Note: the PDK is modified. The flow below ran on ASAP7 with modified .lib files, in which the cells' delays, pin capacitances and power were randomly rescaled. The results are therefore not those of the original ASAP7. The other PDK files (.lef, .gds, wire RC) are unchanged.

===== config.mk =====
export PLATFORM = asap7
export DESIGN_NAME = rptr_sync_wfull
export DESIGN_NICKNAME = d
export VERILOG_FILES = /design/src/rtl/rptr_sync_wfull.sv
export SDC_FILE = /design/constraint.sdc
export NUM_CORES = 1
export LEC_CHECK = 0
export BUFFER_PORTS_ARGS = -buffer_cell BUFx3_ASAP7_75t_R
export CAP_MARGIN = 20
export CELL_PAD_IN_SITES_DETAIL_PLACEMENT = 1
export CELL_PAD_IN_SITES_GLOBAL_PLACEMENT = 1
export CORE_MARGIN = 1.5
export CORE_UTILIZATION = 45
export CORNER = TC
export CTS_CLUSTER_SIZE = 14
export DETAILED_ROUTE_END_ITERATION = 12
export PLACE_DENSITY = 0.9
export RECOVER_POWER = 25
export SLEW_MARGIN = 20
export SYNTH_ARGS = -nofsm -noshare
export SYNTH_HDL_FRONTEND = slang
export SYNTH_SLANG_ARGS = --single-unit
export TC_NLDM_LIB_FILES = /design/modified/asap7sc7p5t_AO_RVT_TT_nldm_211120.lib /design/modified/asap7sc7p5t_INVBUF_RVT_TT_nldm_220122.lib /design/modified/asap7sc7p5t_OA_RVT_TT_nldm_211120.lib /design/modified/asap7sc7p5t_SIMPLE_RVT_TT_nldm_211120.lib /design/modified/asap7sc7p5t_SEQ_RVT_TT_nldm_220123.lib

===== constraint.sdc =====
# times in ps, capacitances in fF
create_clock -name wclk -period 480 [get_ports wclk]
set_clock_uncertainty 20 [all_clocks]
set_input_delay 96 -clock wclk [delete_from_list [all_inputs] [get_ports wclk]]
set_output_delay 96 -clock wclk [all_outputs]
set_load 2 [all_outputs]

===== src/rtl/rptr_sync_wfull.sv =====
// rptr_sync_wfull: brings the Gray-coded read pointer of an async FIFO into
// the write clock domain and derives fill level, full / almost-full flags and
// sticky overflow / pointer-error flags. Outputs report "full" until the
// synchroniser pipeline holds valid data after reset.

module rptr_sync_wfull #(
  parameter int ADDR      = 2,
  parameter int AF_THRESH = 3
) (
  input  logic          wclk,
  input  logic          wreset,
  input  logic [ADDR:0] rptr_gray,
  input  logic [ADDR:0] write_ptr,
  input  logic          wen,
  input  logic          clr_err,
  output logic [ADDR:0] rptr_bin,
  output logic [ADDR:0] level,
  output logic          full,
  output logic          almost_full,
  output logic          overflow,
  output logic          ptr_err
);

  localparam int P = ADDR + 1;

  // Level equal to the FIFO depth; anything above it is an impossible state.
  localparam logic [ADDR:0] DEPTH  = {1'b1, {ADDR{1'b0}}};
  localparam logic [ADDR:0] AF_LVL = P'(AF_THRESH);

  typedef enum logic {
    WARMUP = 1'b0,
    RUN    = 1'b1
  } state_t;

  state_t        state;
  state_t        state_next;
  logic [1:0]    wcnt;
  logic [1:0]    wcnt_next;

  logic [ADDR:0] s1;
  logic [ADDR:0] s2;
  logic [ADDR:0] s3;
  logic [ADDR:0] bin_dec;
  logic [ADDR:0] diff;
  logic [ADDR:0] gray_delta;
  logic          run;
  logic          gray_bad;
  logic          level_bad;
  logic          ptr_set;

  // Two-flop synchroniser plus one history stage for Gray-step checking.
  always_ff @(posedge wclk or negedge wreset) begin
    if (!wreset) begin
      s1 <= '0;
      s2 <= '0;
      s3 <= '0;
    end else begin
      s1 <= rptr_gray;
      s2 <= s1;
      s3 <= s2;
    end
  end

  // Gray-to-binary: each binary bit is the XOR of all Gray bits at or above it.
  always_comb begin
    bin_dec = '0;
    for (int i = 0; i < P; i++) begin
      bin_dec[i] = ^(s2 >> i);
    end
  end

  // Register the decoded pointer so downstream arithmetic sees a clean value.
  always_ff @(posedge wclk or negedge wreset) begin
    if (!wreset) begin
      rptr_bin <= '0;
    end else begin
      rptr_bin <= bin_dec;
    end
  end

  // Warm-up state register and edge counter.
  always_ff @(posedge wclk or negedge wreset) begin
    if (!wreset) begin
      state <= WARMUP;
      wcnt  <= 2'd0;
    end else begin
      state <= state_next;
      wcnt  <= wcnt_next;
    end
  end

  // Stay in WARMUP until the synchroniser pipeline has been filled.
  always_comb begin
    state_next = state;
    wcnt_next  = wcnt;
    case (state)
      WARMUP: begin
        wcnt_next = wcnt + 2'd1;
        if (wcnt == 2'd2) begin
          state_next = RUN;
        end
      end
      RUN: begin
        state_next = RUN;
      end
      default: begin
        state_next = WARMUP;
      end
    endcase
  end

  // Level and flags; a not-yet-ready block reports full so writers back off.
  always_comb begin
    run         = (state == RUN);
    diff        = write_ptr - rptr_bin;
    level       = run ? diff : '0;
    full        = !run ||
                  ((write_ptr[ADDR] != rptr_bin[ADDR]) &&
                   (write_ptr[ADDR-1:0] == rptr_bin[ADDR-1:0]));
    almost_full = !run || (diff >= AF_LVL);
  end

  // A legal Gray step changes at most one bit, so the delta must be a power of two or zero.
  always_comb begin
    gray_delta = s2 ^ s3;
    gray_bad   = (gray_delta & (gray_delta - 1'b1)) != '0;
    level_bad  = diff > DEPTH;
    ptr_set    = run && (gray_bad || level_bad);
  end

  // Sticky overflow: a set on the same edge as a clear takes priority.
  always_ff @(posedge wclk or negedge wreset) begin
    if (!wreset) begin
      overflow <= 1'b0;
    end else if (wen && full) begin
      overflow <= 1'b1;
    end else if (clr_err) begin
      overflow <= 1'b0;
    end
  end

  // Sticky pointer error, same set-over-clear priority as overflow.
  always_ff @(posedge wclk or negedge wreset) begin
    if (!wreset) begin
      ptr_err <= 1'b0;
    end else if (ptr_set) begin
      ptr_err <= 1'b1;
    end else if (clr_err) begin
      ptr_err <= 1'b0;
    end
  end

endmodule

===== asap7_excerpts/config.mk =====
# Some lines of asap7/config.mk
# A value set with ?= is a default, which the design's own settings replace.
export DONT_USE_CELLS          = *x1p*_ASAP7* *xp*_ASAP7*
export DONT_USE_CELLS          += SDF* ICG*
export PLACE_DENSITY ?= 0.60
export MIN_ROUTING_LAYER       ?= M2
export MIN_CLK_ROUTING_LAYER   ?= M4
export MAX_ROUTING_LAYER       ?= M7

===== asap7_excerpts/tech.lef =====
# Some lines of asap7/lef/asap7_tech_1x_201209.lef
LAYER M1
  TYPE ROUTING ;
  DIRECTION VERTICAL ;
  PITCH 0.036 ;
  WIDTH 0.018 ;
END M1
LAYER M2
  TYPE ROUTING ;
  DIRECTION HORIZONTAL ;
  WIDTH 0.018 ;
  PITCH 0.045 0.036 ;
END M2
LAYER M3
  TYPE ROUTING ;
  DIRECTION VERTICAL ;
  PITCH 0.036 ;
  WIDTH 0.018 ;
END M3
LAYER M4
  TYPE ROUTING ;
  DIRECTION HORIZONTAL ;
  PITCH 0.048 ;
  WIDTH 0.024 ;
END M4
LAYER M5
  TYPE ROUTING ;
  DIRECTION VERTICAL ;
  PITCH 0.048 ;
  WIDTH 0.024 ;
END M5
LAYER M6
  TYPE ROUTING ;
  DIRECTION HORIZONTAL ;
  PITCH 0.064 ;
  WIDTH 0.032 ;
END M6
LAYER M7
  TYPE ROUTING ;
  DIRECTION VERTICAL ;
  PITCH 0.064 ;
  WIDTH 0.032 ;
  TYPE ROUTING ;
  DIRECTION VERTICAL ;
END M7
# Some lines of asap7/lef/asap7sc7p5t_28_R_1x_220121a.lef
SITE asap7sc7p5t
  CLASS CORE ;
  SIZE 0.054 BY 0.270 ;
END asap7sc7p5t

===== asap7_excerpts/setRC.tcl =====
# Some lines of asap7/setRC.tcl
# kohm/um and fF/um, for estimates until the routed wires are extracted.
set_layer_rc -layer M2 -resistance 4.62311E-02 -capacitance 1.84542E-01
set_layer_rc -layer M3 -resistance 3.63251E-02 -capacitance 1.53955E-01
set_layer_rc -layer M4 -resistance 2.03083E-02 -capacitance 1.89434E-01
set_layer_rc -layer M5 -resistance 1.93005E-02 -capacitance 1.71593E-01
set_layer_rc -layer M6 -resistance 1.18619E-02 -capacitance 1.76146E-01
set_layer_rc -layer M7 -resistance 1.25311E-02 -capacitance 1.47030E-01
set_wire_rc -signal -resistance 3.23151E-02 -capacitance 1.73323E-01
set_wire_rc -clock -resistance 5.13971E-02 -capacitance 1.44549E-01

===== asap7_excerpts/modified/cells.lib =====
/* modified .lib: these are not the original PDK's values */
/* Excerpt of the modified library that the flow read. It holds, for a selection of cell families,
   the type with the most instances after synthesis of the first run. It also covers part of the
   worst setup path after layout of the first run. Delay tables are given for some arcs of that
   path, cut to the rows and columns near its slews and loads. Further tables are examples, with
   their first few index points only. Units and nominal conditions, the same in each file, are given
   once. Everything else is left out. */
/* /design/modified/asap7sc7p5t_AO_RVT_TT_nldm_211120.lib (modified) */
library (asap7sc7p5t_AO_RVT_TT_nldm_211120) {
  delay_model : table_lookup;
  capacitive_load_unit (1,ff);
  leakage_power_unit : "1pW";
  time_unit : "1ps";
  voltage_unit : "1V";
  nom_voltage : 0.7;
  lu_table_template (delay_template_7x7_x1) {
    variable_1 : input_net_transition;
    variable_2 : total_output_net_capacitance;
  }
  cell (AO22x2_ASAP7_75t_R) {
    area : 0.1458;
    leakage_power () {
      value : 248.833;
    }
    pin (Y) {
      direction : output;
      function : "(A1 * A2) + (B1 * B2)";
      max_capacitance : 92.16;
      timing () {
        related_pin : "A1";
        timing_sense : positive_unate;
        timing_type : combinational;
        cell_rise (delay_template_7x7_x1) {
          index_1 ("5, 10, 20");
          index_2 ("1.44, 2.88, 5.76");
          values ( \
            "20.4277, 23.945, 29.9518", \
            "21.5231, 25.0373, 31.0437", \
            "23.7016, 27.2106, 33.217" \
          );
        }
      }
    }
    pin (A1) {
      direction : input;
      capacitance : 0.469378;
      rise_capacitance : 0.469378;
      fall_capacitance : 0.468416;
    }
    pin (A2) {
      direction : input;
      capacitance : 0.513984;
      rise_capacitance : 0.507947;
      fall_capacitance : 0.513984;
    }
    pin (B1) {
      direction : input;
      capacitance : 0.50242;
      rise_capacitance : 0.50242;
      fall_capacitance : 0.494724;
    }
    pin (B2) {
      direction : input;
      capacitance : 0.5381;
      rise_capacitance : 0.538072;
      fall_capacitance : 0.5381;
    }
  }
}
/* /design/modified/asap7sc7p5t_INVBUF_RVT_TT_nldm_220122.lib (modified) */
library (asap7sc7p5t_INVBUF_RVT_TT_nldm_211120) {
  lu_table_template (delay_template_7x7_x1) {
    variable_1 : input_net_transition;
    variable_2 : total_output_net_capacitance;
  }
  power_lut_template (power_template_7x7_x1) {
    variable_1 : input_transition_time;
    variable_2 : total_output_net_capacitance;
  }
  cell (BUFx3_ASAP7_75t_R) {
    area : 0.08748;
    leakage_power () {
      value : 382.669;
    }
    pin (Y) {
      direction : output;
      function : "A";
      max_capacitance : 92.16;
      timing () {
        related_pin : "A";
        timing_sense : positive_unate;
        timing_type : combinational;
        cell_fall (delay_template_7x7_x1) {
          index_1 ("10, 20");
          index_2 ("1.44, 2.88, 5.76");
          values ( \
            "21.2662, 23.857, 28.2154", \
            "25.5461, 28.1142, 32.4484" \
          );
        }
      }
    }
    pin (A) {
      direction : input;
      capacitance : 0.761804;
      rise_capacitance : 0.761804;
      fall_capacitance : 0.761775;
    }
  }
  cell (INVx1_ASAP7_75t_R) {
    area : 0.04374;
    leakage_power () {
      value : 78.7846;
    }
    pin (Y) {
      direction : output;
      function : "!A";
      max_capacitance : 46.08;
      timing () {
        related_pin : "A";
        timing_sense : negative_unate;
        timing_type : combinational;
        cell_rise (delay_template_7x7_x1) {
          index_1 ("5, 10");
          index_2 ("0.72, 1.44, 2.88");
          values ( \
            "9.67001, 13.7777, 21.8057", \
            "12.1791, 16.2623, 24.2381" \
          );
        }
      }
      internal_power () {
        related_pin : "A";
        rise_power (power_template_7x7_x1) {
          index_1 ("5, 10, 20");
          index_2 ("0.72, 1.44, 2.88");
          values ( \
            "0.158049, 0.162184, 0.164978", \
            "0.151108, 0.155009, 0.156204", \
            "0.148674, 0.151141, 0.156043" \
          );
        }
      }
    }
    pin (A) {
      direction : input;
      capacitance : 0.725316;
      rise_capacitance : 0.725316;
      fall_capacitance : 0.724987;
    }
  }
}
/* /design/modified/asap7sc7p5t_OA_RVT_TT_nldm_211120.lib (modified) */
library (asap7sc7p5t_OA_RVT_TT_nldm_211120) {
  lu_table_template (delay_template_7x7_x1) {
    variable_1 : input_net_transition;
    variable_2 : total_output_net_capacitance;
  }
  cell (OAI21x1_ASAP7_75t_R) {
    area : 0.11664;
    leakage_power () {
      value : 236.744;
    }
    pin (Y) {
      direction : output;
      function : "(!A1 * !A2) + (!B)";
      max_capacitance : 46.08;
      timing () {
        related_pin : "A1";
        timing_sense : negative_unate;
        timing_type : combinational;
        cell_rise (delay_template_7x7_x1) {
          index_1 ("5, 10");
          index_2 ("0.72, 1.44, 2.88");
          values ( \
            "16.5306, 21.0902, 30.1395", \
            "18.9578, 23.5632, 32.6696" \
          );
        }
      }
    }
    pin (A1) {
      direction : input;
      capacitance : 1.35713;
      rise_capacitance : 1.35713;
      fall_capacitance : 1.3384;
    }
    pin (A2) {
      direction : input;
      capacitance : 1.16205;
      rise_capacitance : 1.16205;
      fall_capacitance : 1.16195;
    }
    pin (B) {
      direction : input;
      capacitance : 1.52584;
      rise_capacitance : 1.52323;
      fall_capacitance : 1.52584;
    }
  }
}
/* /design/modified/asap7sc7p5t_SIMPLE_RVT_TT_nldm_211120.lib (modified) */
library (asap7sc7p5t_SIMPLE_RVT_TT_nldm_211120) {
  lu_table_template (delay_template_7x7_x1) {
    variable_1 : input_net_transition;
    variable_2 : total_output_net_capacitance;
  }
  power_lut_template (power_template_7x7_x1) {
    variable_1 : input_transition_time;
    variable_2 : total_output_net_capacitance;
  }
  cell (AND2x4_ASAP7_75t_R) {
    area : 0.1458;
    leakage_power () {
      value : 314.552;
    }
    pin (Y) {
      direction : output;
      function : "(A * B)";
      max_capacitance : 184.32;
      timing () {
        related_pin : "A";
        timing_sense : positive_unate;
        timing_type : combinational;
        cell_rise (delay_template_7x7_x1) {
          index_1 ("5, 10, 20");
          index_2 ("2.88, 5.76");
          values ( \
            "24.9702, 29.677", \
            "26.5568, 31.2731", \
            "29.5269, 34.2245" \
          );
        }
      }
    }
    pin (A) {
      direction : input;
      capacitance : 1.07396;
      rise_capacitance : 1.07396;
      fall_capacitance : 1.05015;
    }
    pin (B) {
      direction : input;
      capacitance : 1.03574;
      rise_capacitance : 1.03472;
      fall_capacitance : 1.03574;
    }
  }
  cell (FAx1_ASAP7_75t_R) {
    area : 0.20412;
    leakage_power () {
      value : 314.04;
    }
    pin (CON) {
      direction : output;
      function : "(!A * !B) + (!A * !CI) + (!B * !CI)";
      max_capacitance : 46.08;
    }
    pin (SN) {
      direction : output;
      function : "(A * B * !CI) + (A * !B * CI) + (!A * B * CI) + (!A * !B * !CI)";
      max_capacitance : 46.08;
      timing () {
        related_pin : "CI";
        timing_sense : non_unate;
        timing_type : combinational;
        cell_rise (delay_template_7x7_x1) {
          index_1 ("10, 20, 40");
          index_2 ("1.44, 2.88");
          values ( \
            "69.6287, 106.199", \
            "74.087, 110.514", \
            "82.6995, 119.713" \
          );
        }
      }
    }
    pin (A) {
      direction : input;
      capacitance : 1.51638;
      rise_capacitance : 1.51333;
      fall_capacitance : 1.51638;
    }
    pin (B) {
      direction : input;
      capacitance : 1.65727;
      rise_capacitance : 1.65656;
      fall_capacitance : 1.65727;
    }
    pin (CI) {
      direction : input;
      capacitance : 1.2404;
      rise_capacitance : 1.23861;
      fall_capacitance : 1.2404;
    }
  }
  cell (NAND2x1_ASAP7_75t_R) {
    area : 0.08748;
    leakage_power () {
      value : 138.678;
    }
    pin (Y) {
      direction : output;
      function : "(!A) + (!B)";
      max_capacitance : 46.08;
      timing () {
        related_pin : "A";
        timing_sense : negative_unate;
        timing_type : combinational;
        cell_rise (delay_template_7x7_x1) {
          index_1 ("5, 10");
          index_2 ("0.72, 1.44");
          values ( \
            "11.8299, 15.2091", \
            "13.7854, 17.2756" \
          );
        }
      }
    }
    pin (A) {
      direction : input;
      capacitance : 1.04959;
      rise_capacitance : 1.04959;
      fall_capacitance : 1.01121;
    }
    pin (B) {
      direction : input;
      capacitance : 1.04975;
      rise_capacitance : 1.04817;
      fall_capacitance : 1.04975;
    }
  }
  cell (NOR2x1_ASAP7_75t_R) {
    area : 0.08748;
    leakage_power () {
      value : 130.48;
    }
    pin (Y) {
      direction : output;
      function : "(!A * !B)";
      max_capacitance : 46.08;
      timing () {
        related_pin : "A";
        timing_sense : negative_unate;
        timing_type : combinational;
        cell_fall (delay_template_7x7_x1) {
          index_1 ("40, 80, 160");
          index_2 ("0.72, 1.44");
          values ( \
            "21.3689, 25.9481", \
            "28.894, 34.702", \
            "39.0523, 47.0212" \
          );
        }
      }
    }
    pin (A) {
      direction : input;
      capacitance : 0.951292;
      rise_capacitance : 0.915556;
      fall_capacitance : 0.951292;
    }
    pin (B) {
      direction : input;
      capacitance : 0.966321;
      rise_capacitance : 0.966321;
      fall_capacitance : 0.963974;
    }
  }
  cell (OR2x4_ASAP7_75t_R) {
    area : 0.11664;
    leakage_power () {
      value : 285.232;
    }
    pin (Y) {
      direction : output;
      function : "(A) + (B)";
      max_capacitance : 184.32;
    }
    pin (A) {
      direction : input;
      capacitance : 0.540802;
      rise_capacitance : 0.527738;
      fall_capacitance : 0.540802;
    }
    pin (B) {
      direction : input;
      capacitance : 0.55635;
      rise_capacitance : 0.55635;
      fall_capacitance : 0.556119;
    }
  }
  cell (OR3x1_ASAP7_75t_R) {
    area : 0.08748;
    pin (Y) {
      direction : output;
      function : "(A) + (B) + (C)";
      max_capacitance : 46.08;
      timing () {
        related_pin : "C";
        timing_sense : positive_unate;
        timing_type : combinational;
        cell_fall (delay_template_7x7_x1) {
          index_1 ("20, 40");
          index_2 ("0.72, 1.44, 2.88");
          values ( \
            "29.2927, 32.669, 38.2391", \
            "32.7594, 36.1689, 41.7775" \
          );
        }
      }
    }
    pin (A) {
      direction : input;
      capacitance : 0.632915;
      rise_capacitance : 0.632915;
      fall_capacitance : 0.630671;
    }
    pin (B) {
      direction : input;
      capacitance : 0.591776;
      rise_capacitance : 0.579665;
      fall_capacitance : 0.591776;
    }
    pin (C) {
      direction : input;
      capacitance : 0.592082;
      rise_capacitance : 0.578841;
      fall_capacitance : 0.592082;
    }
  }
  cell (TIEHIx1_ASAP7_75t_R) {
    area : 0.04374;
    leakage_power () {
      value : 1.25387;
    }
    pin (H) {
      direction : output;
      function : "1";
    }
  }
  cell (XOR2x2_ASAP7_75t_R) {
    area : 0.16038;
    leakage_power () {
      value : 258.439;
    }
    pin (Y) {
      direction : output;
      function : "(A * !B) + (!A * B)";
      max_capacitance : 92.16;
      timing () {
        related_pin : "A";
        timing_sense : positive_unate;
        timing_type : combinational;
        when : "!B";
        cell_rise (delay_template_7x7_x1) {
          index_1 ("5, 10, 20");
          index_2 ("1.44, 2.88");
          values ( \
            "21.2775, 24.8861", \
            "22.3918, 25.9979", \
            "24.4578, 28.0471" \
          );
        }
      }
      internal_power () {
        related_pin : "B";
        when : "!A";
        rise_power (power_template_7x7_x1) {
          index_1 ("5, 10, 20");
          index_2 ("1.44, 2.88, 5.76");
          values ( \
            "0.237671, 0.245104, 0.254605", \
            "0.234307, 0.24215, 0.251784", \
            "0.230962, 0.237946, 0.24354" \
          );
        }
      }
    }
    pin (A) {
      direction : input;
      capacitance : 0.966879;
      rise_capacitance : 0.881104;
      fall_capacitance : 0.966879;
    }
    pin (B) {
      direction : input;
      capacitance : 1.02063;
      rise_capacitance : 1.02063;
      fall_capacitance : 1.01255;
    }
  }
}
/* /design/modified/asap7sc7p5t_SEQ_RVT_TT_nldm_220123.lib (modified) */
library (asap7sc7p5t_SEQ_RVT_TT_nldm_220123) {
  lu_table_template (delay_template_7x7) {
    variable_1 : input_net_transition;
    variable_2 : total_output_net_capacitance;
  }
  power_lut_template (passive_power_template_7x1) {
    variable_1 : input_transition_time;
  }
  cell (DFFASRHQNx1_ASAP7_75t_R) {
    area : 0.37908;
    leakage_power () {
      value : 603.08;
    }
    pin (QN) {
      direction : output;
      function : "IQN";
      max_capacitance : 46.08;
      timing () {
        related_pin : "CLK";
        timing_sense : non_unate;
        timing_type : rising_edge;
        cell_fall (delay_template_7x7) {
          index_1 ("20, 40, 80");
          index_2 ("1.44, 2.88");
          values ( \
            "60.6882, 69.414", \
            "66.1266, 74.8549", \
            "74.0161, 82.7469" \
          );
        }
      }
    }
    pin (CLK) {
      direction : input;
      capacitance : 0.467528;
      rise_capacitance : 0.467528;
      fall_capacitance : 0.465707;
      internal_power () {
        when : "(!D * !RESETN * !SETN * !QN)";
        rise_power (passive_power_template_7x1) {
          index_1 ("5, 10, 20");
          values ( \
            "0.38984, 0.385598, 0.378473" \
          );
        }
      }
    }
    pin (D) {
      direction : input;
      capacitance : 0.567296;
      rise_capacitance : 0.567296;
      fall_capacitance : 0.564343;
    }
    pin (RESETN) {
      direction : input;
      capacitance : 0.747188;
      rise_capacitance : 0.747188;
      fall_capacitance : 0.744697;
    }
    pin (SETN) {
      direction : input;
      capacitance : 1.09024;
      rise_capacitance : 1.08801;
      fall_capacitance : 1.09024;
    }
    ff (IQN,IQNN) {
      clear : "!SETN";
      clocked_on : "CLK";
      next_state : "!D";
      preset : "!RESETN";
    }
  }
}

Results with the modified .lib:
# Word level (Yosys, flattened, before mapping)
# Index checks and enable logic that the tools add are counted.
totals:
  input_bits: 10
  word_cells: 38
  output_inout_bits: 10
  ff_bits: 17
op_classes:
  reduce_logical: 13
  muxes: 6
  magnitude_cmp: 2
  eq_ne: 3
  n_addsub: 3
  bitwise_logic: 3
ops:
  columns: ["op", "n"]
  rows:
  - ["3-bit XOR reduction", 3]
  - ["1-bit two-way mux", 4]
  - ["2-bit nonzero test", 2]
  - ["3-bit AND", 1]
  - ["3-bit by 2-bit >= comparator with 1-bit output (second input constant)", 1]
  - ["3-bit > comparator (second input constant)", 1]
  - ["1-bit logical AND", 3]
  - ["1-bit logical OR", 3]
  - ["3-bit two-way mux", 1]
  - ["3-bit nonzero test", 1]
  - ["3-bit by 1-bit subtractor with 3-bit output (second input constant)", 1]
  - ["3-bit subtractor", 1]
  - ["3-bit bitwise XOR", 1]
  - ["2-bit by 1-bit adder with 2-bit output (second input constant)", 1]
  - ["2-bit equality test", 1]
  - ["2-bit equality test (second input constant)", 1]
  - ["1-bit one-hot mux with 2 select lines", 1]
  - ["1-bit logical NOT", 1]
  - ["1-bit inequality test", 1]
  - ["1-bit NOT", 1]

# Depth between registers and ports, before layout
# Gate-level depths: netlist of the first run.
logic_depth:
  ltp_word: 7
  mapped_depth: 5
  depth_no_buf: 5

# Least setup slack after synthesis of the first run
# Ideal clock, no wire load.
synth_path:
  path_kind: "input to output"
  from: "input write_ptr[0]"
  to: "output almost_full"
  path_slack_ps: 94.6
  arrival_time_ps: 269.4
  stages: 4
  path_buffers: 0
  t_required_ps: 364.0
  cell_sequence: "OR2x4 FAx1 NOR2x1 OR3x1"
synth_via:
  elab_chain_cells: 3
synth_rtl:
  columns: ["element", "line_no", "rtl"]
  rows:
  - ["from (decl)", "13", "input logic [ADDR:0] write_ptr,"]
  - ["3-bit subtractor", "115", "diff = write_ptr - rptr_bin;"]
  - ["3-bit by 2-bit >= comparator with 1-bit output", "120", "almost_full = !run || (diff >= AF_LVL);"]
  - ["1-bit logical OR", "120", null]
  - ["to (decl)", "19", "output logic almost_full,"]
# No other way between the ends.

# Final worst setup path of the first run
layout_path:
  from: "register rptr_bin[0]"
  to: "output almost_full"
layout_via:
  elab_chain_cells: 3
layout_rtl:
  columns: ["element", "line_no", "rtl"]
  rows:
  - ["from (decl)", "16", "output logic [ADDR:0] rptr_bin,"]
  - ["from (signal assigned)", "77", "rptr_bin <= bin_dec;"]
  - ["3-bit subtractor", "115", null]
  - ["3-bit by 2-bit >= comparator with 1-bit output", "120", null]
  - ["1-bit logical OR", "120", null]
# No other way between the ends.

# The excerpt's cells in the synthesized netlist of the first run
synth_cells_by_type:
  columns: ["lib_cell", "n", "area_um2"]
  rows:
  - ["DFFASRHQNx1", 16, 6.065]
  - ["INVx1", 14, 0.612]
  - ["XOR2x2", 7, 1.123]
  - ["NOR2x1", 3, 0.262]
  - ["FAx1", 1, 0.204]
  - ["AND2x4", 1, 0.146]
  - ["AO22x2", 1, 0.146]
  - ["OAI21x1", 1, 0.117]
  - ["OR2x4", 1, 0.117]
  - ["BUFx3", 1, 0.087]
  - ["NAND2x1", 1, 0.087]
  - ["OR3x1", 1, 0.087]
  - ["TIEHIx1", 1, 0.044]
  - ["other types (9)", 11, 1.341]
  - ["all cells", 60, 10.439]

# Worst setup path after layout of the first run, arc by arc
# Loads are pin plus wire capacitance. Wire resistance can move a delay away from a plain table lookup.
layout_path_start:
  path_kind: "register to output"
  launch_clock_arrival_ps: 50.6
layout_arcs:
  columns: ["lib_cell", "arc", "edge_in_out", "wire_delay_in_ps", "input_slew_ps", "load_cap_fF", "cell_delay_ps", "out_arrival_ps"]
  rows:
  - ["DFFASRHQNx1", "CLK -> QN", "rise -> fall", 0.0, 30.0, 2.56, 70.1, 120.6]
  - ["OR2x4", "B -> Y", "fall -> fall", 0.3, 35.0, 1.36, 37.2, 158.0]
  - ["FAx1", "CI -> SN", "fall -> rise", 0.0, 11.8, 2.11, 87.1, 245.2]
  - ["NOR2x1", "A -> Y", "rise -> fall", 0.3, 102.4, 0.64, 31.0, 276.5]
  - ["OR3x1", "C -> Y", "fall -> fall", 0.0, 31.1, 0.80, 31.6, 308.1]
  - ["BUFx3", "A -> Y", "fall -> fall", 0.1, 13.0, 2.15, 23.7, 331.9]
layout_path_end:
  arrival_time_ps: 332.1
  t_required_ps: 364.0
  path_slack_ps: 31.9

Results with the modified .lib:
==> out/results.tsv, run 1 <==
metric	value	unit
status	finished clean	
Initial Util	0.4786	
Total Wirelength	178	microns
Post-route DRC	0	
Worst EP required	364	ps
crit path kind	reg2out	
adder-cell share of the synthesized area	0.03212	
WL per Instance	1.380	microns
DRT Pass-1 Iters	2	
main combinational cell family by area after synthesis	XOR/XNOR gates	
IO buf count	19	
CTS Hold Bufs	0	
Longest Clk Path Bufs	2	
Clk pin slew, worst setup/hold paths	30	ps
GRT Residual Overflow	0	
worst hold path depth	1	
H-Tree Depth	1	
syn avg cell area	0.1740	sq um
die span in y	7.816	microns
Leak Pwr	0.01467	uW
Antenna Violating Nets Remaining	0	
HP Class	in2reg	
cts bufs inserted	3	
Crit. End Element	primary output	
Sink Count	16	
simple-gate share of the synthesized area	0.09218	
XOR/XNOR Fraction of Synth Area	0.1704	
root buffer cell	BUFx2	
FMAX	2.232	GHz
Warnings, synthesis	1	
final instance area	13.79	sq um
period utilization	0.9336	
first-pass GRT wire length	292	microns
Synth Cell Area	10.44	sq um
GRT Total Usage	0.03929	
M3 wire length	90	microns
Final #Nets	108	
# IOs	20	
Worst Max-Slew Pin Slew	102.4	ps
Yosys cell types	22	
setup TNS	0	ps
arrival time at the worst endpoint	332	ps
RePlAce Congestion	0.4605	
Final Critical Period	448.1	ps
Cell Pwr Density	7676	nW/um^2
max-slew violations	0	
M4 Wirelength	14	microns
die extent in x	7.816	microns
synth-to-layout area growth	32.13	%
Ant. Diodes	0	
Core Area	21.81	sq um
vias	597	
max cap viols	0	
clock latency on the worst-skew pair	51	ps
WL M2	69	microns
post-synthesis cell count	60	
vias in the first global route	617	
drt via density	4.628	
register bit total from synthesis	16	
die area	61.09	sq um
maximum vdd ir drop	2.133	mV
Core Rows	17	
largest net degree at the start of global routing	17	
top area cells in the synthesized netlist	DFFASRHQNx1, XOR2x2, INVx1	
RSZ-0062 raised after global routing	false	
worst-path fanout max	3	
Final HPWL DP	152.7	microns
register area share after synthesis	0.5810	
Placed Area	13.59	sq um
share of cells above drive strength 1	0.4000	
critical path startpoint category	flip-flop	
CTS tree	built	
compound-gate portion of the synthesized area	0.04609	
relative slew slack	0.6799	
Initial DRC Count	6	
Resize count post-CTS	0	
r2r worst-path depth	5	
final setup vio count	0	
Synth area leader	DFFASRHQNx1	
Synth top area share	0.5810	
Final Hold Fails	0	
post-CTS setup repair buffer count	0	
## sequential cells by signal (all words and copies together) (netlist names)
register,flops
rptr_bin,3
s1,3
s2,3
s3,2
wcnt,2
overflow,1
ptr_err,1
run,1
## final cells by class
class	count	area (sq um)
fill	170	8.019
timing repair buffer	19	1.648
sequential	16	6.065
clock buffer	3	0.2187
tap	34	0.9914
tie	16	0.6998
multi-input combinational	27	3.558
inverter	14	0.6124
## final timing paths
path	from	slack, ps	end
worst max-delay path	rptr_bin[0]$_DFF_PN0_	32	almost_full
worst min-delay path	rptr_gray[1]	23	s1[1]$_DFF_PN0_
worst max register to register	rptr_bin[0]$_DFF_PN0_	226	ptr_err$_DFFE_PN0P_
worst min register to register	s1[1]$_DFF_PN0_	28	s2[1]$_DFF_PN0_
max in group asynchronous	wreset	385	overflow$_DFFE_PN0P_
min in group asynchronous	wreset	31	s2[0]$_DFF_PN0_
## cells in the final DEF (no fill, tap or decap), types with 3 or more instances in the layout
cell type,count
BUFx2,4
BUFx3,18
DFFASRHQNx1,16
INVx1,14
NOR2x1,3
TIEHIx1,16
XNOR2x2,3
XOR2x2,7
## kinds of logic (layout without fill, tap and decap cells)
| family | count (synthesis) | count (layout) |
|---|---|---|
| fa+ha+maj | 2 | 2 |
| other cells | 1 | 16 |
| compound gates | 4 | 4 |
| xor+xnor | 11 | 11 |
| simple gates | 10 | 10 |
| flops | 16 | 16 |
| buf+inv | 16 | 36 |
## cells in the mapped netlist
master	number
AND2x4	1
NAND2x1	1
OAI21x1	1
AO22x2	1
OR2x2	1
XNOR2x2	3
FAx1	1
AO21x1	1
INVx1	14
MAJx2	1
NOR2x1	3
OR2x4	1
BUFx3	1
BUFx2	1
DFFASRHQNx1	16
OR3x1	1
XNOR2x1	1
TIEHIx1	1
AO22x1	1
AND2x2	1
XOR2x2	7
AND3x1	1
## worst max-delay path: stages, from the launching register on
cell and delay [ps]:
DFFASRHQNx1 70, OR2x4 37, FAx1 87, NOR2x1 31, OR3x1 32, BUFx3 24
## routing by layer
metal  share of wire  vias to the layer above  track usage
M7                 0                        -            0
M6                 0                        0            0
M5             0.022                        0      0.01610
M4             0.079                        8      0.01721
M3              0.51                       31      0.08067
M2              0.39                      334      0.07807
M1                 -                      224            -
## stage by stage
stage	util	worst slack [ps]	power (uW)	cells	hold slack, ps
floorplan	-	94.60	73.60	75	29.42
global placement	0.6230	54.11	86.36	126	29.93
finish	0.6324	31.88	105.9	129	22.73
CTS	0.6330	29.33	107.0	129	21.40
global route	0.6324	22.34	108.8	129	18.86
detailed placement	0.6230	44.78	87.24	126	31.17
## power breakdown
| part | total, uW | switching, uW | internal [uW] |
|---|---|---|---|
| Combinational | 32.9 | 12.1 | 20.7 |
| Sequential | 52.4 | 1.94 | 50.4 |
| Clock | 20.6 | 11.3 | 9.31 |
(Power assumes the default switching activity.)
==> run 2, diff against run 1 <==
CORE_UTILIZATION = 42   (was 45)
PLACE_DENSITY = 0.85   (was 0.9)
clock period = 490 ps   (was 480 ps; I/O delays follow)
Results with the modified .lib:
==> out/results.tsv, run 2 (synthesized netlist as in run 1, its figures left out) <==
metric	value	unit	change
status	finished clean		
Initial Util	0.4324		-0.04623
Crit path buffers/inverters	1		unchanged
CTS tree	built		
most common cell after layout, fill and taps aside	BUFx3		
H-Tree Depth	1		unchanged
maximum vdd ir drop	2.614	mV	+23%
Placed Area	13.65	sq um	+0.43%
setup TNS	0	ps	unchanged
post-place setup slack	44.76	ps	-0.02340 ps
DRT Pass-1 Iters	2		unchanged
worst-path fanout max	3		unchanged
Filler cells	170		unchanged
Final WS setup	32.90	ps	+1.018 ps
arrival time at the worst endpoint	339	ps	+7 ps
Resize count post-CTS	0		unchanged
post-CTS setup repair buffer count	0		unchanged
hold_sp	rptr_gray[2]		
vias	584		-2.2%
Final HPWL DP	147.9	microns	-3.1%
GRT Residual Overflow	0		unchanged
critical path, cell by cell	OR2x4, FAx1, NOR2x1, OR3x1, BUFx3		
max cap viols	0		unchanged
Core Rows	18		+1
Ant. Diodes	0		unchanged
share of cells above drive strength 1	0.4063		+0.006250
GRT Total Usage	0.03432		-0.004964
# IOs	20		unchanged
HP Class	in2reg		
final instance area	14.03	sq um	+1.7%
critical path startpoint category	flip-flop		
Worst Max-Slew Pin Slew	106.1	ps	+3.671 ps
max-slew violations	0		unchanged
total power	114.2	uW	+7.8%
root buffer cell	BUFx2		
drt via density	4.424		-4.4%
Longest Clk Path Bufs	2		unchanged
Core Area	24.14	sq um	+11%
hold_ws	22.93	ps	+0.1981 ps
vias in the first global route	597		-3.2%
most frequent cells in the layout	BUFx3, DFFASRHQNx1, TIEHIx1, INVx1, XOR2x2		
largest net degree at the start of global routing	17		unchanged
RePlAce Congestion	0.4602		about the same
first-pass GRT wire length	286	microns	-2.1%
FMAX	2.188	GHz	
Clk pin slew, worst setup/hold paths	33	ps	+3 ps
Worst Hold Endpoint	s1[2]$_DFF_PN0_		
top flop regs	rptr_bin: 3 flops, s1: 3 flops, s2: 3 flops		
Initial DRC Count	14		+8
crit path kind	reg2out		
die extent in x	7.985	microns	+2.2%
RSZ-0062 raised after global routing	false		
Crit. End Element	primary output		
Final #Nets	108		unchanged
Crit path max-delay family	simple AND/OR/NAND/NOR gates		
Post-route DRC	0		unchanged
Final Critical Period	457.1	ps	
Worst EP required	372	ps	+8 ps
Worst R2R Setup Slack	234	ps	+8 ps
cts bufs inserted	3		unchanged
CTS Hold Bufs	0		unchanged
reg2reg end	ptr_err$_DFFE_PN0P_		
Leak Pwr	0.01511	uW	+3.0%
Total Wirelength	171	microns	-3.9%
period utilization	0.9329		
die span in y	7.985	microns	+2.2%
worst hold path depth	1		unchanged
crit path max-delay cell type	FAx1		
Worst path max stage delay	90	ps	+3 ps
Sink Count	16		unchanged
clock latency on the worst-skew pair	52	ps	about the same
relative slew slack	0.6684		-0.01147
r2r worst-path depth	5		unchanged
die area	63.76	sq um	+4.4%
IO buf count	19		unchanged
reg-to-reg startpoint	rptr_bin[0]$_DFF_PN0_		
Cell Pwr Density	8139	nW/um^2	+6.0%
Final Hold Fails	0		unchanged
final setup vio count	0		unchanged
Antenna Violating Nets Remaining	0		unchanged
WL per Instance	1.295	microns	-6.1%
synth-to-layout area growth	34.36	%	
==> run 2: cell types whose count changed in the layout (fill, tap and decap cells not counted), sizes merged <==
| cell | change |
|---|---|
| BUF | +1 |
==> run 2: layout make-up <==
| class | count | area (sq um) | area share |
|---|---|---|---|
| clock buffers | 4 | 0.3937 | 0.02807 |
| inverters | 14 | 0.6124 | 0.04366 |
| multi-input cells | 27 | 3.558 | 0.2536 |
| flip-flops and latches | 16 | 6.065 | 0.4324 |
| well taps | 36 | 1.050 | 0.07484 |
| tie cells | 16 | 0.6998 | 0.04990 |
| repair buffers | 19 | 1.648 | 0.1175 |
==> run 2: through the flow <==
step | instances | utilization
2_1_floorplan | 75 | -
5_1_grt | 132 | 0.5809
6_report | 132 | 0.5809
3_3_place_gp | 128 | 0.5652
4_1_cts | 132 | 0.5815
3_5_place_dp | 128 | 0.5652
==> run 2: worst max path at each step <==
stage                     slack, ps     endpoint  depth (start not counted)                   from
after floorplan                 101  almost_full                          4           write_ptr[0]
after global placement           60  almost_full                          6           write_ptr[0]
after detailed placement         45  almost_full                          6           write_ptr[0]
after CTS                        30  almost_full                          5  rptr_bin[0]$_DFF_PN0_
after global routing             22  almost_full                          5  rptr_bin[0]$_DFF_PN0_
final                            33  almost_full                          5  rptr_bin[0]$_DFF_PN0_
==> run 2: where the power goes <==
group	internal, uW	leakage, uW	switching, uW
Sequential	49.3	0.00618	1.89
Clock	18.8	0.000829	12.1
Combinational	20.3	0.00810	11.7
Total	88.5	0.0151	25.7
==> run 2: routing by layer <==
metal,wire [microns],up-vias,global-route usage
M1,-,224,-
M2,65,327,0.06674
M3,88,27,0.07217
M4,13,6,0.01688
M5,3,0,0.01080
M6,0,0,0
M7,0,-,0
==> run 3, diff against run 2 <==
CORE_ASPECT_RATIO = 1.2   (was unset)
MAX_ROUTING_LAYER = M5   (was unset)
Results with the modified .lib:
==> out/results.tsv, run 3 (synthesized netlist as in run 1, its figures left out) <==
metric	value	unit	change
status	finished clean		
Core Area	23.27	sq um	-3.6%
DRT Pass-1 Iters	2		unchanged
FMAX	2.223	GHz	+1.6%
max cap viols	0		unchanged
M2 Resource Use GR	0.06407		-0.002668
GRT Max-Usage Layer	M3		
Cell Pwr Density	7428	nW/um^2	-8.7%
Final HPWL DP	142.7	microns	-3.5%
Longest Clk Path Bufs	2		unchanged
vias	555		-5.0%
final setup vio count	0		unchanged
Crit. End Element	primary output		
Initial Util	0.4486		+0.01624
M3 GRT Util	0.06993		-0.002240
Core Rows	19		+1
clock latency on the worst-skew pair	51	ps	about the same
Initial DRC Count	4		-10
CTS tree	built		
Worst Max-Slew Pin Slew	99.46	ps	-6.640 ps
die extent in x	7.551	microns	-5.4%
top flop regs	rptr_bin: 3 flops, s1: 3 flops, s2: 3 flops		
GRT Total Usage	0.04446		+0.01014
Worst EP required	372	ps	about the same
share of cells above drive strength 1	0.4000		-0.006250
Antenna Violating Nets Remaining	0		unchanged
RSZ-0062 raised after global routing	false		
IO buf count	19		unchanged
post-CTS setup repair buffer count	0		unchanged
Final Critical Period	449.8	ps	-7.332 ps
# IOs	20		unchanged
M4 Use GR	0.01603		-0.0008494
arrival time at the worst endpoint	332	ps	-7 ps
WL per Instance	1.195	microns	-7.7%
die area	63.89	sq um	+0.20%
relative slew slack	0.6892		+0.02075
cts bufs inserted	3		unchanged
final instance area	13.91	sq um	-0.83%
Worst path max stage delay	85	ps	-4 ps
max-slew violations	0		unchanged
Seq pwr share	0.496		+0.047
Leak Pwr	0.01467	uW	-3.0%
Total Wirelength	159	microns	-7.0%
Ant. Diodes	0		unchanged
Final Hold Fails	0		unchanged
Clk pin slew, worst setup/hold paths	29	ps	-3 ps
Post-route DRC	0		unchanged
H-Tree Depth	1		unchanged
most frequent cells in the layout	BUFx3, DFFASRHQNx1, TIEHIx1, INVx1, XOR2x2		
root buffer cell	BUFx2		
Resize count post-CTS	0		unchanged
Sink Count	16		unchanged
setup TNS	0	ps	unchanged
CTS Hold Bufs	0		unchanged
Clk pwr share	0.195		-0.076
drt via density	4.173		-5.7%
most common cell after layout, fill and taps aside	BUFx3		
RePlAce Congestion	0.4976		+8.1%
vias in the first global route	580		-2.8%
worst-path fanout max	3		unchanged
Placed Area	13.71	sq um	+0.43%
period utilization	0.9179		-0.01496
critical path startpoint category	flip-flop		
critical path, cell by cell	OR2x4, FAx1, NOR2x1, OR3x1, BUFx3		
Crit path max-delay family	simple AND/OR/NAND/NOR gates		
GRT Residual Overflow	0		unchanged
die span in y	8.461	microns	+6.0%
Logic pwr share	0.309		+0.029
Crit path buffers/inverters	1		unchanged
switching share of power	0.2371		+0.01241
Power Internal	78.81	uW	-11%
synth-to-layout area growth	33.24	%	
largest net degree at the start of global routing	17		unchanged
first-pass GRT wire length	267	microns	-6.6%
maximum vdd ir drop	2.459	mV	-5.9%
Final #Nets	108		unchanged
crit path kind	reg2out		
HP Class	in2reg		
crit path max-delay cell type	FAx1		
net switching power figure	24.50	uW	-4.5%
## run 3: changes by cell type in the layout (fill, tap and decap cells not counted)
cell	change
BUFx8	-1
## run 3: layout make-up
type / count / area, sq um
Timing Repair Buffer: 19 / 1.648
Tie cell: 16 / 0.6998
Sequential cell: 16 / 6.065
Multi-Input combinational cell: 27 / 3.558
Clock buffer: 3 / 0.2187
Inverter: 14 / 0.6124
Fill cell: 175 / 9.360
Tap cell: 38 / 1.108
## run 3: final timing paths
path	depth (start not counted)	to	slack [ps]	start
worst min-delay path	1	s1[0]$_DFF_PN0_	25	rptr_gray[0]
worst max-delay path	5	almost_full	40	rptr_bin[0]$_DFF_PN0_
min in group asynchronous	1	wcnt[0]$_DFFE_PN0N_	34	wreset
worst max register to register	5	ptr_err$_DFFE_PN0P_	235	rptr_bin[0]$_DFF_PN0_
max in group asynchronous	1	rptr_bin[2]$_DFF_PN0_	392	wreset
worst min register to register	1	s2[0]$_DFF_PN0_	30	s1[0]$_DFF_PN0_
## run 3: metal layers
layer / share of wire / routed length [microns]
M3: 0.49 / 78
M4: 0.082 / 13
M7: 0 / 0
M5: 0.057 / 9
M2: 0.36 / 58
M6: 0 / 0
## run 3: metrics by stage
step                      total power (uW)  setup WS (ps)  cells    util  hold slack, ps
after detailed placement             85.30          50.22    130  0.5890           31.08
after CTS                            104.4          36.55    133  0.5984           23.68
after global placement               84.68          59.30    130  0.5890           29.95
after global routing                 106.6          21.14    133  0.5977           20.01
final                                103.3          40.23    133  0.5977           24.72
after floorplan                      72.09          100.6     75       -           29.42
## run 3: worst reg2reg max path, stage delays in order, from the launching register on
cell         delay (ps)
DFFASRHQNx1          70
OR2x4                37
FAx1                 34
XOR2x2               33
AND2x4               26
AO21x1               18
## run 3: power by group through the flow
stage	Sequential, uW	Clock [uW]	Combinational, uW
2_1_floorplan	52.6	0	19.5
3_3_place_gp	52.6	0	32.0
3_5_place_dp	52.8	0	32.5
4_1_cts	51.3	20.6	32.6
5_1_grt	51.4	21.8	33.4
6_report	51.3	20.1	32.0
